$ cat config.mk
export PLATFORM = ihp-sg13g2
export DESIGN_NAME = fullscreen_image_fader
export DESIGN_NICKNAME = d
export VERILOG_FILES = /design/src/rtl/fullscreen_image_fader.sv
export SDC_FILE = /design/constraint.sdc
export NUM_CORES = 1
export LEC_CHECK = 0
export BUFFER_PORTS_ARGS = -buffer_cell sg13g2_buf_2
export CORE_MARGIN = 20
export CORE_UTILIZATION = 43
export DETAILED_ROUTE_END_ITERATION = 16
export GPL_TIMING_DRIVEN = 0
export MAX_ROUTING_LAYER = Metal4
export PLACE_DENSITY_LB_ADDON = 0.08
export SYNTH_ARGS = -nofsm -noshare
export SYNTH_HDL_FRONTEND = slang
export SYNTH_SLANG_ARGS = --single-unit
$ cat constraint.sdc
create_clock -name vga_clk -period 5.25 [get_ports vga_clk]
set_input_delay 1.05 -clock vga_clk [delete_from_list [all_inputs] [get_ports vga_clk]]
set_output_delay 1.05 -clock vga_clk [all_outputs]
set_load 0.02 [all_outputs]
$ cat src/rtl/fullscreen_image_fader.sv
// Full-screen image renderer with frame-synchronous brightness fading.
//
// Stretches one of NUM_IMAGES low-resolution images (stored back-to-back in an
// external synchronous ROM + palette) across the visible VGA area and fades its
// brightness in and out, stepping the level only at the frame tick so a frame
// never shows two brightness levels.
//
// Ports:
//   vga_clk        pixel clock, all state on the rising edge
//   reset_n        synchronous active-low reset
//   DrawX, DrawY   current pixel coordinates from the VGA controller
//   blank          1 = visible region
//   img_sel        image index, latched when a fade-in starts from dark
//   start_fade_in  single-cycle fade-in request
//   start_fade_out single-cycle fade-out request
//   rom_addr       combinational ROM address for the current pixel
//   pix_*          palette colour, valid one cycle after rom_addr
//   red/green/blue registered, brightness-scaled output colour
//   busy           fade in progress
//   shown          image fully visible
//   fade_done      one-cycle pulse when a fade completes
module fullscreen_image_fader #(
  parameter int unsigned IMG_W           = 160,
  parameter int unsigned IMG_H           = 120,
  parameter int unsigned SCREEN_W        = 640,
  parameter int unsigned SCREEN_H        = 480,
  parameter int unsigned NUM_IMAGES      = 2,
  parameter int unsigned SEL_W           = 1,
  parameter int unsigned ADDR_W          = 16,
  parameter int unsigned FADE_STEPS      = 16,
  parameter int unsigned FRAMES_PER_STEP = 2
) (
  input  logic              vga_clk,
  input  logic              reset_n,
  input  logic [9:0]        DrawX,
  input  logic [9:0]        DrawY,
  input  logic              blank,
  input  logic [SEL_W-1:0]  img_sel,
  input  logic              start_fade_in,
  input  logic              start_fade_out,
  output logic [ADDR_W-1:0] rom_addr,
  input  logic [3:0]        pix_red,
  input  logic [3:0]        pix_green,
  input  logic [3:0]        pix_blue,
  output logic [3:0]        red,
  output logic [3:0]        green,
  output logic [3:0]        blue,
  output logic              busy,
  output logic              shown,
  output logic              fade_done
);

  localparam int unsigned Shift = $clog2(FADE_STEPS);
  localparam int unsigned LvlW  = Shift + 1;
  localparam int unsigned ProdW = LvlW + 4;
  localparam int unsigned CntW  = (FRAMES_PER_STEP > 1) ? $clog2(FRAMES_PER_STEP) : 1;

  localparam logic [LvlW-1:0] LvlMax  = LvlW'(FADE_STEPS);
  localparam logic [CntW-1:0] CntLast = CntW'(FRAMES_PER_STEP - 1);

  typedef enum logic [1:0] {StDark, StFadeIn, StShown, StFadeOut} state_e;

  state_e            state_q, state_d;
  logic [LvlW-1:0]   level_q, level_d;
  logic [CntW-1:0]   cnt_q, cnt_d;
  logic [SEL_W-1:0]  sel_q, sel_d;
  logic              done_q, done_d;
  logic              blank_d_q;
  logic [3:0]        red_q, red_d;
  logic [3:0]        green_q, green_d;
  logic [3:0]        blue_q, blue_d;

  logic              tick;
  logic              req_in;
  logic              req_out;

  // ---------------------------------------------------------------------------
  // Address generation: nearest-lower source pixel, image offset from sel_q
  // ---------------------------------------------------------------------------
  logic [31:0] x_src, y_row, img_base;

  always_comb begin
    x_src    = (32'(DrawX) * IMG_W) / SCREEN_W;
    y_row    = ((32'(DrawY) * IMG_H) / SCREEN_H) * IMG_W;
    img_base = 32'(sel_q) * IMG_W * IMG_H;
    rom_addr = ADDR_W'(img_base + x_src + y_row);
  end

  // ---------------------------------------------------------------------------
  // Fade state machine
  // ---------------------------------------------------------------------------
  // First cycle of the vertical blanking interval.
  assign tick    = (DrawX == 10'd0) && (DrawY == 10'(SCREEN_H));
  // A simultaneous pair of requests counts as a fade-in only.
  assign req_in  = start_fade_in;
  assign req_out = start_fade_out & ~start_fade_in;

  always_comb begin
    state_d = state_q;
    level_d = level_q;
    cnt_d   = cnt_q;
    sel_d   = sel_q;
    done_d  = 1'b0;

    unique case (state_q)
      StDark: begin
        if (req_in) begin
          state_d = StFadeIn;
          sel_d   = img_sel;
          cnt_d   = '0;
        end
      end

      StFadeIn: begin
        // A request on a tick cycle wins; that tick is not counted.
        if (req_out) begin
          state_d = StFadeOut;
          cnt_d   = '0;
        end else if (tick) begin
          if (cnt_q == CntLast) begin
            cnt_d   = '0;
            level_d = level_q + LvlW'(1);
            if (level_d == LvlMax) begin
              state_d = StShown;
              done_d  = 1'b1;
            end
          end else begin
            cnt_d = cnt_q + CntW'(1);
          end
        end
      end

      StShown: begin
        if (req_out) begin
          state_d = StFadeOut;
          cnt_d   = '0;
        end
      end

      StFadeOut: begin
        if (req_in) begin
          state_d = StFadeIn;
          cnt_d   = '0;
        end else if (tick) begin
          if (cnt_q == CntLast) begin
            cnt_d   = '0;
            level_d = level_q - LvlW'(1);
            if (level_d == '0) begin
              state_d = StDark;
              done_d  = 1'b1;
            end
          end else begin
            cnt_d = cnt_q + CntW'(1);
          end
        end
      end

      default: state_d = StDark;
    endcase
  end

  // ---------------------------------------------------------------------------
  // Colour pipeline: palette data arrives one cycle after the address, so the
  // blank flag is delayed by one register to line up with it.
  // ---------------------------------------------------------------------------
  function automatic logic [3:0] scale(input logic [3:0] c, input logic [LvlW-1:0] lvl);
    logic [ProdW-1:0] prod;
    prod = ProdW'(c) * ProdW'(lvl);
    return 4'(prod >> Shift);
  endfunction

  always_comb begin
    red_d   = '0;
    green_d = '0;
    blue_d  = '0;
    if (blank_d_q) begin
      red_d   = scale(pix_red, level_q);
      green_d = scale(pix_green, level_q);
      blue_d  = scale(pix_blue, level_q);
    end
  end

  always_ff @(posedge vga_clk) begin
    if (!reset_n) begin
      state_q   <= StDark;
      level_q   <= '0;
      cnt_q     <= '0;
      sel_q     <= '0;
      done_q    <= 1'b0;
      blank_d_q <= 1'b0;
      red_q     <= '0;
      green_q   <= '0;
      blue_q    <= '0;
    end else begin
      state_q   <= state_d;
      level_q   <= level_d;
      cnt_q     <= cnt_d;
      sel_q     <= sel_d;
      done_q    <= done_d;
      blank_d_q <= blank;
      red_q     <= red_d;
      green_q   <= green_d;
      blue_q    <= blue_d;
    end
  end

  assign red       = red_q;
  assign green     = green_q;
  assign blue      = blue_q;
  assign busy      = (state_q == StFadeIn) || (state_q == StFadeOut);
  assign shown     = (state_q == StShown);
  assign fade_done = done_q;

endmodule

$ cat ihp-sg13g2_excerpts/config.mk
# Excerpt of ihp-sg13g2/config.mk
# The design's config.mk overrides what is set with ?=.
export DONT_USE_CELLS += \
sg13g2_lgcp_1 \
sg13g2_sighold \
sg13g2_slgcp_1 \
sg13g2_dfrbp_2
export IO_PLACER_V ?= Metal2
export IO_PLACER_H ?= Metal3
export MIN_ROUTING_LAYER    ?= Metal2
export MAX_ROUTING_LAYER    ?= Metal5
$ cat ihp-sg13g2_excerpts/tech.lef
# Excerpt of ihp-sg13g2/lef/sg13g2_tech.lef
LAYER Metal1
  TYPE ROUTING ;
  DIRECTION HORIZONTAL ;
  PITCH 0.42 ;
  WIDTH 0.16 ;
END Metal1
LAYER Metal2
  TYPE ROUTING ;
  DIRECTION VERTICAL ;
  PITCH 0.48 ;
  WIDTH 0.20 ;
END Metal2
LAYER Metal3
  TYPE ROUTING ;
  DIRECTION HORIZONTAL ;
  PITCH 0.42 ;
  WIDTH 0.20 ;
END Metal3
LAYER Metal4
  TYPE ROUTING ;
  DIRECTION VERTICAL ;
  PITCH 0.48 ;
  WIDTH 0.20 ;
END Metal4
LAYER Metal5
  TYPE ROUTING ;
  DIRECTION HORIZONTAL ;
  PITCH 0.42 ;
  WIDTH 0.20 ;
END Metal5
# Excerpt of ihp-sg13g2/lef/sg13g2_stdcell.lef
SITE CoreSite
  CLASS CORE ;
  SIZE 0.48 BY 3.78 ;
END CoreSite
$ cat ihp-sg13g2_excerpts/setRC.tcl
# Excerpt of ihp-sg13g2/setRC.tcl
# Resistance in kohm and capacitance in pF, per um of wire. Final timing uses extracted values instead.
set_layer_rc -layer Metal2 -resistance 2.53519E-03 -capacitance 1.69121E-04
set_layer_rc -layer Metal3 -resistance 1.54329E-03 -capacitance 1.82832E-04
set_layer_rc -layer Metal4 -resistance 6.31424E-04 -capacitance 1.66454E-04
set_layer_rc -layer Metal5 -resistance 6.84051E-04 -capacitance 8.57431E-05
set_wire_rc -signal -resistance 2.07259E-03 -capacitance 1.73072E-04
set_wire_rc -clock -resistance 2.48603E-03 -capacitance 1.44812E-04
$ cat ihp-sg13g2_excerpts/cells.lib
/* Excerpt of the cell library that the flow read, with its values unchanged. It holds, for a
   selection of cell families, the type with the most total area after synthesis. It also covers
   part of the worst setup path after layout. Delay tables are given for some arcs of that path, cut
   to the rows and columns near its slews and loads. Where several tables fit an arc's edges, the
   slowest sets its delay; tables that set no delay on this path are left out. Further tables are
   examples, with their first few index points only. Other cells, attributes and tables are omitted.
   */
/* ihp-sg13g2/lib/sg13g2_stdcell_typ_1p20V_25C.lib */
library (sg13g2_stdcell_typ_1p20V_25C) {
  delay_model : table_lookup;
  capacitive_load_unit (1,pf);
  leakage_power_unit : "1pW";
  time_unit : "1ns";
  voltage_unit : "1V";
  nom_temperature : 25;
  nom_voltage : 1.2;
  operating_conditions (sg13g2_stdcell_typ_1p20V_25C) {
    process : 1;
    temperature : 25;
    voltage : 1.2;
  }
  power_lut_template (POWER_7x7ds1) {
    variable_1 : input_transition_time;
    variable_2 : total_output_net_capacitance;
  }
  lu_table_template (TIMING_DELAY_7x7ds1) {
    variable_1 : input_net_transition;
    variable_2 : total_output_net_capacitance;
  }
  power_lut_template (passive_POWER_7x1ds1) {
    variable_1 : input_transition_time;
  }
  cell (sg13g2_a21o_1) {
    area : 12.7008;
    pin (X) {
      direction : "output";
      function : "((A1*A2)+B1)";
      timing () {
        related_pin : "A2";
        timing_sense : positive_unate;
        timing_type : combinational;
        when : "!B1";
        cell_rise (TIMING_DELAY_7x7ds1) {
          index_1 ("0.0966, 0.174");
          index_2 ("0.001, 0.0234");
          values ( \
            "0.117911, 0.188922", \
            "0.142171, 0.214277" \
          );
        }
      }
    }
    pin (A1) {
      direction : "input";
      capacitance : 0.00271758;
      rise_capacitance : 0.00270998;
      fall_capacitance : 0.00272519;
    }
    pin (A2) {
      direction : "input";
      capacitance : 0.00280734;
      rise_capacitance : 0.00285139;
      fall_capacitance : 0.00276328;
    }
    pin (B1) {
      direction : "input";
      capacitance : 0.00263163;
      rise_capacitance : 0.00269596;
      fall_capacitance : 0.00256731;
    }
  }
  cell (sg13g2_a21oi_1) {
    area : 9.072;
    cell_leakage_power : 114.477;
    pin (Y) {
      direction : "output";
      function : "!((A1*A2)+B1)";
    }
    pin (A1) {
      direction : "input";
      capacitance : 0.00301392;
      rise_capacitance : 0.00298592;
      fall_capacitance : 0.00304192;
    }
    pin (A2) {
      direction : "input";
      capacitance : 0.00304949;
      rise_capacitance : 0.00309582;
      fall_capacitance : 0.00300316;
    }
    pin (B1) {
      direction : "input";
      capacitance : 0.00287829;
      rise_capacitance : 0.0029488;
      fall_capacitance : 0.00280779;
    }
  }
  cell (sg13g2_buf_4) {
    area : 14.5152;
    pin (X) {
      direction : "output";
      function : "A";
      timing () {
        related_pin : "A";
        timing_sense : positive_unate;
        timing_type : combinational;
        cell_rise (TIMING_DELAY_7x7ds1) {
          index_1 ("0.0186, 0.0966, 0.174, 0.3294");
          index_2 ("0.001, 0.0936");
          values ( \
            "0.0708627, 0.146472", \
            "0.112562, 0.189354", \
            "0.142069, 0.221334", \
            "0.186016, 0.270647" \
          );
        }
      }
    }
    pin (A) {
      direction : "input";
      capacitance : 0.00370215;
      rise_capacitance : 0.0038592;
      fall_capacitance : 0.00354511;
    }
  }
  cell (sg13g2_dfrbpq_1) {
    area : 48.9888;
    cell_leakage_power : 510.516;
    pin (Q) {
      direction : "output";
      function : "IQ";
    }
    pin (CLK) {
      direction : "input";
      capacitance : 0.00276968;
      rise_capacitance : 0.00296935;
      fall_capacitance : 0.00253673;
      internal_power () {
        rise_power (passive_POWER_7x1ds1) {
          index_1 ("0.0186, 0.0966");
          values ( \
            "0.0110468, 0.0106605" \
          );
        }
      }
    }
    pin (D) {
      direction : "input";
      capacitance : 0.00141962;
      rise_capacitance : 0.00140953;
      fall_capacitance : 0.00142972;
    }
    pin (RESET_B) {
      direction : "input";
      capacitance : 0.00508666;
      rise_capacitance : 0.00509659;
      fall_capacitance : 0.00507838;
    }
    ff (IQ,IQN) {
      clear : "RESET_B'";
      clocked_on : "CLK";
      next_state : "D";
    }
  }
  cell (sg13g2_nor2_1) {
    area : 7.2576;
    cell_leakage_power : 82.9235;
    pin (Y) {
      direction : "output";
      function : "!(A+B)";
    }
    pin (A) {
      direction : "input";
      capacitance : 0.00304068;
      rise_capacitance : 0.00301218;
      fall_capacitance : 0.00306918;
    }
    pin (B) {
      direction : "input";
      capacitance : 0.00291906;
      rise_capacitance : 0.00299277;
      fall_capacitance : 0.00284534;
    }
  }
  cell (sg13g2_o21ai_1) {
    area : 9.072;
    cell_leakage_power : 126.64;
    pin (Y) {
      direction : "output";
      function : "!((A1+A2)*B1)";
      timing () {
        related_pin : "A2";
        timing_sense : negative_unate;
        timing_type : combinational;
        cell_rise (TIMING_DELAY_7x7ds1) {
          index_1 ("0.0186, 0.0966, 0.174, 0.3294");
          index_2 ("0.001, 0.0234");
          values ( \
            "0.0584838, 0.216364", \
            "0.0878974, 0.251992", \
            "0.108542, 0.286795", \
            "0.138326, 0.351492" \
          );
        }
      }
    }
    pin (A1) {
      direction : "input";
      capacitance : 0.00337155;
      rise_capacitance : 0.00346418;
      fall_capacitance : 0.00327892;
    }
    pin (A2) {
      direction : "input";
      capacitance : 0.0033406;
      rise_capacitance : 0.00352754;
      fall_capacitance : 0.00315366;
    }
    pin (B1) {
      direction : "input";
      capacitance : 0.00320963;
      rise_capacitance : 0.00329962;
      fall_capacitance : 0.00311964;
    }
  }
  cell (sg13g2_xnor2_1) {
    area : 14.5152;
    cell_leakage_power : 194.767;
    pin (Y) {
      direction : "output";
      function : "!(A^B)";
      timing () {
        related_pin : "A";
        timing_sense : positive_unate;
        timing_type : combinational;
        when : "B";
        cell_fall (TIMING_DELAY_7x7ds1) {
          index_1 ("0.0186, 0.0966, 0.174");
          index_2 ("0.001, 0.0234, 0.039");
          values ( \
            "0.071193, 0.16795, 0.232227", \
            "0.106734, 0.203694, 0.26812", \
            "0.130174, 0.227612, 0.291968" \
          );
        }
      }
      internal_power () {
        related_pin : "B";
        rise_power (POWER_7x7ds1) {
          index_1 ("0.0186, 0.0966, 0.174");
          index_2 ("0.001, 0.0234, 0.039");
          values ( \
            "0.00795466, 0.0079216, 0.00774113", \
            "0.00761747, 0.00777512, 0.00773681", \
            "0.00762305, 0.00778906, 0.00773407" \
          );
        }
      }
    }
    pin (A) {
      direction : "input";
      capacitance : 0.00562179;
      rise_capacitance : 0.00565498;
      fall_capacitance : 0.0055886;
    }
    pin (B) {
      direction : "input";
      capacitance : 0.00508831;
      rise_capacitance : 0.00510961;
      fall_capacitance : 0.00506701;
    }
  }
}
Word-level counts from Yosys, hierarchy flattened
Index checks and enable logic that the tools add are counted.
{"block": "totals", "register_bits": 23, "inputBits": 38, "wordCells": 90}
{"block": "op_classes", "add_sub_neg": 5, "n_div": 2, "bitwise_logic": 2, "muxes": 34, "n_eq_ne": 19, "multipliers": 8, "reduce_logical": 11}
{"operator": "$add 16x16->16", "count": 2}
{"operator": "$div 17x9->32 const B", "count": 1}
{"operator": "$div 18x10->32 const B", "count": 1}
{"operator": "$mul 32x3->11 const B", "count": 1}
{"operator": "$mux 5", "count": 6}
{"operator": "$mul 4x5->8", "count": 3}
{"operator": "$mux 2", "count": 10}
{"operator": "$ne 3x3->1 const B", "count": 6}
{"operator": "$mul 10x4->14 const B", "count": 1}
{"operator": "$mux 1", "count": 14}
{"operator": "$ne 2x2->1 const B", "count": 7}
{"operator": "$mul 10x3->13 const B", "count": 1}
{"operator": "$eq 10x9->1 const B", "count": 1}
{"operator": "$logic_not 10->1", "count": 1}
{"operator": "$pmux 5 s2", "count": 1}
{"operator": "$mul 4x4->8 const B", "count": 1}
{"operator": "$pmux 2 s4", "count": 1}
{"operator": "$reduce_and 8->1", "count": 1}
{"operator": "$reduce_and 7->1", "count": 1}
{"operator": "$reduce_and 2->1", "count": 3}
{"operator": "$add 5x1->5 const B", "count": 1}
{"operator": "$eq 5x5->1 const B", "count": 1}
{"operator": "$logic_not 5->1", "count": 1}
{"operator": "$sub 5x1->5 const B", "count": 1}
{"operator": "13 further kinds", "count": 14}

Logic depth before layout (Yosys ltp)
{"block": "logic_depth", "depth_word": 7, "ltp_mapped": 12}

Least setup slack after synthesis
OpenSTA, ideal clock, no wires.
{"block": "synth_path", "path_type": "input to output", "from": "input port DrawY[7]", "to": "output port rom_addr[14]", "path_buffers": 2, "arrival_time_ns": 2.211, "slack_ns": 1.989, "cell_stages": 10, "cell_sequence": "buf_4 buf_4 inv_1 a221oi_1 nand3_1 a221oi_1 xnor2_1 nand2_1 nand2b_1 xnor2_1"}
{"block": "synth_between", "elab_chain_cells": 4}
{"item": "from (decl)", "line": "36", "text": "input logic [9:0] DrawY,"}
{"item": "$mul 10x4->14", "line": "84", "text": "y_row = ((32'(DrawY) * IMG_H) / SCREEN_H) * IMG_W;"}
{"item": "$div 17x9->32", "line": "84"}
{"item": "$mul 32x3->11", "line": "84"}
{"item": "$add 16x16->16", "line": "86", "text": "rom_addr = ADDR_W'(img_base + x_src + y_row);"}
{"item": "to (decl)", "line": "41", "text": "output logic [ADDR_W-1:0] rom_addr,"}
Every way passes these cells.

Final worst setup path
{"block": "layout_path", "from": "input port DrawY[2]", "to": "output port rom_addr[14]"}
Same word-level chain as after synthesis.

Cells and area after synthesis, for the excerpt's cell types
{"cell": "dfrbpq_1", "count": 23, "area_um2": 1126.7}
{"cell": "xnor2_1", "count": 50, "area_um2": 725.8}
{"cell": "o21ai_1", "count": 61, "area_um2": 553.4}
{"cell": "a21oi_1", "count": 56, "area_um2": 508.0}
{"cell": "nor2_1", "count": 66, "area_um2": 479.0}
{"cell": "buf_4", "count": 16, "area_um2": 232.2}
{"cell": "a21o_1", "count": 13, "area_um2": 165.1}
{"cell": "other types (28)", "count": 358, "area_um2": 3553.4}
{"cell": "total", "count": 643, "area_um2": 7343.7}

Slew, load and delay along the final worst setup path
Extracted parasitics: loads include the wires, and delays are computed at the effective capacitance, not at the whole load.
{"block": "layout_launch", "path_type": "input to output", "input_arrival_ns": 1.0500}
{"cell": "buf_4", "arc": "A -> X", "edge_in_out": "rise -> rise", "wire_delay_in_ns": 0.0000, "in_slew_ns": 0.0001, "load_pF": 0.0108, "cell_delay_ns": 0.0689, "t_out_ns": 1.1190}
{"cell": "buf_1", "arc": "A -> X", "edge_in_out": "rise -> rise", "wire_delay_in_ns": 0.0001, "in_slew_ns": 0.0272, "load_pF": 0.0429, "cell_delay_ns": 0.1732, "t_out_ns": 1.2923}
{"cell": "buf_4", "arc": "A -> X", "edge_in_out": "rise -> rise", "wire_delay_in_ns": 0.0003, "in_slew_ns": 0.1798, "load_pF": 0.0148, "cell_delay_ns": 0.1555, "t_out_ns": 1.4482}
{"cell": "buf_1", "arc": "A -> X", "edge_in_out": "rise -> rise", "wire_delay_in_ns": 0.0001, "in_slew_ns": 0.0391, "load_pF": 0.0405, "cell_delay_ns": 0.1716, "t_out_ns": 1.6199}
{"cell": "a21o_1", "arc": "A2 -> X", "edge_in_out": "rise -> rise", "wire_delay_in_ns": 0.0003, "in_slew_ns": 0.1702, "load_pF": 0.0034, "cell_delay_ns": 0.1487, "t_out_ns": 1.7689}
{"cell": "a21oi_1", "arc": "A2 -> Y", "edge_in_out": "rise -> fall", "wire_delay_in_ns": 0.0000, "in_slew_ns": 0.0320, "load_pF": 0.0038, "cell_delay_ns": 0.0608, "t_out_ns": 1.8297}
{"cell": "nor2_1", "arc": "A -> Y", "edge_in_out": "fall -> rise", "wire_delay_in_ns": 0.0000, "in_slew_ns": 0.0673, "load_pF": 0.0077, "cell_delay_ns": 0.0975, "t_out_ns": 1.9272}
{"cell": "xnor2_1", "arc": "B -> Y", "edge_in_out": "rise -> rise", "wire_delay_in_ns": 0.0001, "in_slew_ns": 0.0842, "load_pF": 0.0213, "cell_delay_ns": 0.1971, "t_out_ns": 2.1244}
{"cell": "a21oi_1", "arc": "A1 -> Y", "edge_in_out": "rise -> fall", "wire_delay_in_ns": 0.0003, "in_slew_ns": 0.2015, "load_pF": 0.0088, "cell_delay_ns": 0.1377, "t_out_ns": 2.2624}
{"cell": "o21ai_1", "arc": "A2 -> Y", "edge_in_out": "fall -> rise", "wire_delay_in_ns": 0.0001, "in_slew_ns": 0.0968, "load_pF": 0.0166, "cell_delay_ns": 0.2020, "t_out_ns": 2.4645}
{"cell": "nand2b_1", "arc": "B -> Y", "edge_in_out": "rise -> fall", "wire_delay_in_ns": 0.0002, "in_slew_ns": 0.1966, "load_pF": 0.0062, "cell_delay_ns": 0.1080, "t_out_ns": 2.5726}
{"cell": "xnor2_1", "arc": "A -> Y", "edge_in_out": "fall -> fall", "wire_delay_in_ns": 0.0000, "in_slew_ns": 0.0673, "load_pF": 0.0031, "cell_delay_ns": 0.1024, "t_out_ns": 2.6751}
{"cell": "buf_2", "arc": "A -> X", "edge_in_out": "fall -> fall", "wire_delay_in_ns": 0.0000, "in_slew_ns": 0.0425, "load_pF": 0.0248, "cell_delay_ns": 0.1041, "t_out_ns": 2.7792}
{"block": "layout_capture", "arrival_time_ns": 2.7797, "required_time_ns": 4.2000, "slack_ns": 1.4203}

==> results.sh <==
export IMPL_outcome="finished, final reports clean"
export IMPL_start_util=0.4526
export IMPL_crit_fanout=8
export IMPL_power_mw=0.4923
export IMPL_diodes=0
export IMPL_swShare=0.2949
export IMPL_reg2reg_from="level_q[3]$_SDFFE_PN0P_"
export IMPL_clockPowerShare=0.171
export IMPL_drtIter0Drc=310
export IMPL_wl_per_cell_um=22.14
export IMPL_fin_crit_sh=0.7295
export IMPL_final_antenna_net_count=0
export IMPL_dr_pass1_iters=4
export IMPL_synth_mux_area_frac=0.002471
export IMPL_postCtsSetupBuffers=0
export IMPL_n_tap_cell=0
export IMPL_cts_hold_buf=0
export IMPL_synth_flop_cell="dfrbpq_1"
export IMPL_antenna_found_initial=0
export IMPL_fin_ws_ns=1.420
export IMPL_synth_distinct_cells=35
export IMPL_gp_congestion=0.6530
export IMPL_syn_avg_cell_area_um2=11.42
export IMPL_root_buffer="buf_4"
export IMPL_peakVddDrop_mv=0.9286
export IMPL_hold_path_class="reg2reg"
export IMPL_overflow=0
export IMPL_cp_startpoint="DrawY[2]"
export IMPL_finalHoldViolations=0
export IMPL_pre_cts_ws_ns=1.431
export IMPL_cap_violations=0
export IMPL_crit_path_end_kind="output pin"
export IMPL_p_int_mw=0.3466
export IMPL_clk_latency_ns=0.20
export IMPL_yosys_warnings=1
export IMPL_route_detailed_drc=0
export IMPL_synth_compound_area_frac=0.2351
export IMPL_portBuffers=45
export IMPL_ys_seq_elements=23
export IMPL_grt_pass1_wl_um=26570
export IMPL_synth_cell_area_mm2=0.007345
export IMPL_vias=4602
export IMPL_drv_fanout=0
export IMPL_crit_slowest_cell="xnor2_1"
export IMPL_row_count=33
export IMPL_fillers=1033
export IMPL_critical_path_max_stage_delay_ns=0.20
export IMPL_die_h_um=170.7
export IMPL_cts_tree="built"
export IMPL_drive_gt1_frac=0.1326
export IMPL_syn2layout_area_growth_pct=12.55
export IMPL_grt_pass1_vias=4343
export IMPL_drt_total_wl_um=16690
export IMPL_cts_sinks=23
export IMPL_drt_vias_per_instance=6.103
export IMPL_ctsResizeCount=0
export IMPL_cp_top_family="buffers and inverters"
export IMPL_power_leakage_nw=527.5
export IMPL_synth_xor_area_frac=0.1324
export IMPL_crit_buf_inv=5
export IMPL_p_sw_mw=0.1452
export IMPL_nets=793
export IMPL_drv_slew=0
export IMPL_p_per_area_mw_per_mm2=59.55
export IMPL_final_min_clock_period_ns=3.830
export IMPL_grt_max_degree=9
export IMPL_hpwl_um=13770
export IMPL_clock_skew_ns=0.007992
export IMPL_critPathArrivalTime_ns=2.78
export IMPL_path_cells="buf_4 > buf_1 > buf_4 > buf_1 > a21o_1 > a21oi_1 > nor2_1 > xnor2_1 > a21oi_1 > o21ai_1 > nand2b_1 > xnor2_1 > buf_2"
export IMPL_relSlewSlack=0.8766
export IMPL_ys_seq_area_frac=0.1534
export IMPL_grt_total_usage=0.1068
export IMPL_cts_clk_slew_worst_paths_ns=0.05
export IMPL_combPwrFrac=0.339
export IMPL_path_class="in2out"
export IMPL_synth_comb_area_leader="simple AND/OR/NAND/NOR gates"
export IMPL_pwr_share_seq=0.490
export IMPL_yosys_area_share_simple=0.3390
export IMPL_tightest_slew_ns=0.3093
export IMPL_rsz0062_at_grt="no"
export IMPL_htreeDepth=2
export IMPL_io_pins=69
export IMPL_hp_start="cnt_q$_SDFFE_PN0P_"
export IMPL_setup_viol=0
export IMPL_start_kind="input port"
export IMPL_fin_setup_tns_ns=0
export IMPL_final_cell_count_no_fill=754
export IMPL_core_area_mm2=0.01623
export IMPL_numPlacedInstances=748
export IMPL_cp_required_ns=4.20
export IMPL_synthCells=643
export IMPL_max_freq_mhz=261.1
export IMPL_clk_path_buf_depth=2
export IMPL_dieArea_mm2=0.02914
export IMPL_numCtsBuffers=5
export IMPL_dieWidth_um=170.7
cell type report:
cell class | count | area [µm²] | area share
plain buffers | 66 | 829.2 | 0.1003
clock buffers | 5 | 72.58 | 0.008780
clock inverters | 1 | 5.443 | 0.0006585
inverters | 32 | 174.2 | 0.02107
multi-input cells | 521 | 5207 | 0.6299
flip-flops and latches | 23 | 1127 | 0.1363
tie cells | 23 | 166.9 | 0.02019
repair buffers | 83 | 684.0 | 0.08275
per-layer routing:
metal | vias to the layer above | track usage | wire length (µm)
Metal1 | 2389 | - | -
Metal2 | 2014 | 0.2107 | 8941
Metal3 | 199 | 0.1075 | 6676
Metal5 | - | - | 0
Metal4 | 0 | 0.001896 | 1077
synthesized netlist by cell type (all sizes together), types with 2 or more instances:
master	number	area [µm²]
buf	66	829.2
nor2	66	479.0
nand2	64	475.4
o21ai	61	553.4
a21oi	59	551.6
xnor2	50	725.8
inv	32	174.2
and2	28	254.0
a22oi	26	282.1
dfrbpq	23	1127
nor2b	19	172.4
nand3	17	154.2
xor2	17	246.8
or2	16	145.2
a21o	14	179.6
nand2b	14	127.0
nor3	14	127.0
nand3b	12	152.4
a221oi	11	159.7
nor4	10	130.6
nand4	9	97.98
and3	6	76.20
and4	3	43.55
or3	2	25.40
or4	2	29.03
state kept, by name, indices dropped and copies added (netlist names):
name,flops
blank_d_q,1
blue,4
cnt_q,1
fade_done,1
green,4
level_q,5
red,4
sel_q,1
state_q,2
through the flow:
step / area, µm² / util / hold WS, ns
2_1_floorplan: 7504 / - / 0.2658
3_3_place_gp: 7913 / 0.4876 / 0.3138
3_5_place_dp: 8188 / 0.5046 / 0.3156
4_1_cts: 8266 / 0.5094 / 0.3306
5_1_grt: 8266 / 0.5094 / 0.3487
6_report: 8266 / 0.5094 / 0.3308
tightest hold or removal path, stage by stage, from the launching register on:
cell	delay (ns)
dfrbpq_1	0.20
nand3_1	0.05
a21oi_1	0.05
layout by cell type, fill, tap and decap left out, drive strengths merged, types with 3 or more instances in the layout:
cell    Yosys  routed
nand2b     14      14
nor3       14      14
and4        3       3
a21oi      59      59
nand4       9       9
nand3b     12      12
tiehi       1      23
buf        66     154
xor2       17      17
nor2       66      66
and3        6       6
and2       28      28
a21o       14      14
nor2b      19      19
inv        32      33
o21ai      61      61
dfrbpq     23      23
a221oi     11      11
xnor2      50      50
or2        16      16
a22oi      26      26
nor4       10      10
nand3      17      17
nand2      64      64
cells by family (layout without fill, tap and decap cells):
family	count (synthesis)	after routing
simple gates	282	282
compound gates	171	171
buf+inv	98	187
xor+xnor	67	67
flops	23	23
other cells	1	23
mux	1	1
worst paths after layout:
| path | slack (ns) | to | depth (start not counted) |
|---|---|---|---|
| max | 1.42 | rom_addr[14] | 13 |
| min reg2reg | 0.33 | cnt_q$_SDFFE_PN0P_ | 2 |
| min | 0.33 | cnt_q$_SDFFE_PN0P_ | 2 |
| max reg2reg | 3.13 | green[2]$_SDFF_PN0_ | 13 |
power groups by stage:
stage / Sequential (mW) / Combinational (mW) / Clock (mW)
after floorplan: 0.246 / 0.117 / 0
after global placement: 0.245 / 0.159 / 0
after detailed placement: 0.245 / 0.167 / 0
after CTS: 0.241 / 0.168 / 0.0868
after global routing: 0.241 / 0.184 / 0.0935
final: 0.241 / 0.167 / 0.0840
Power figures use the tool's default switching activity.
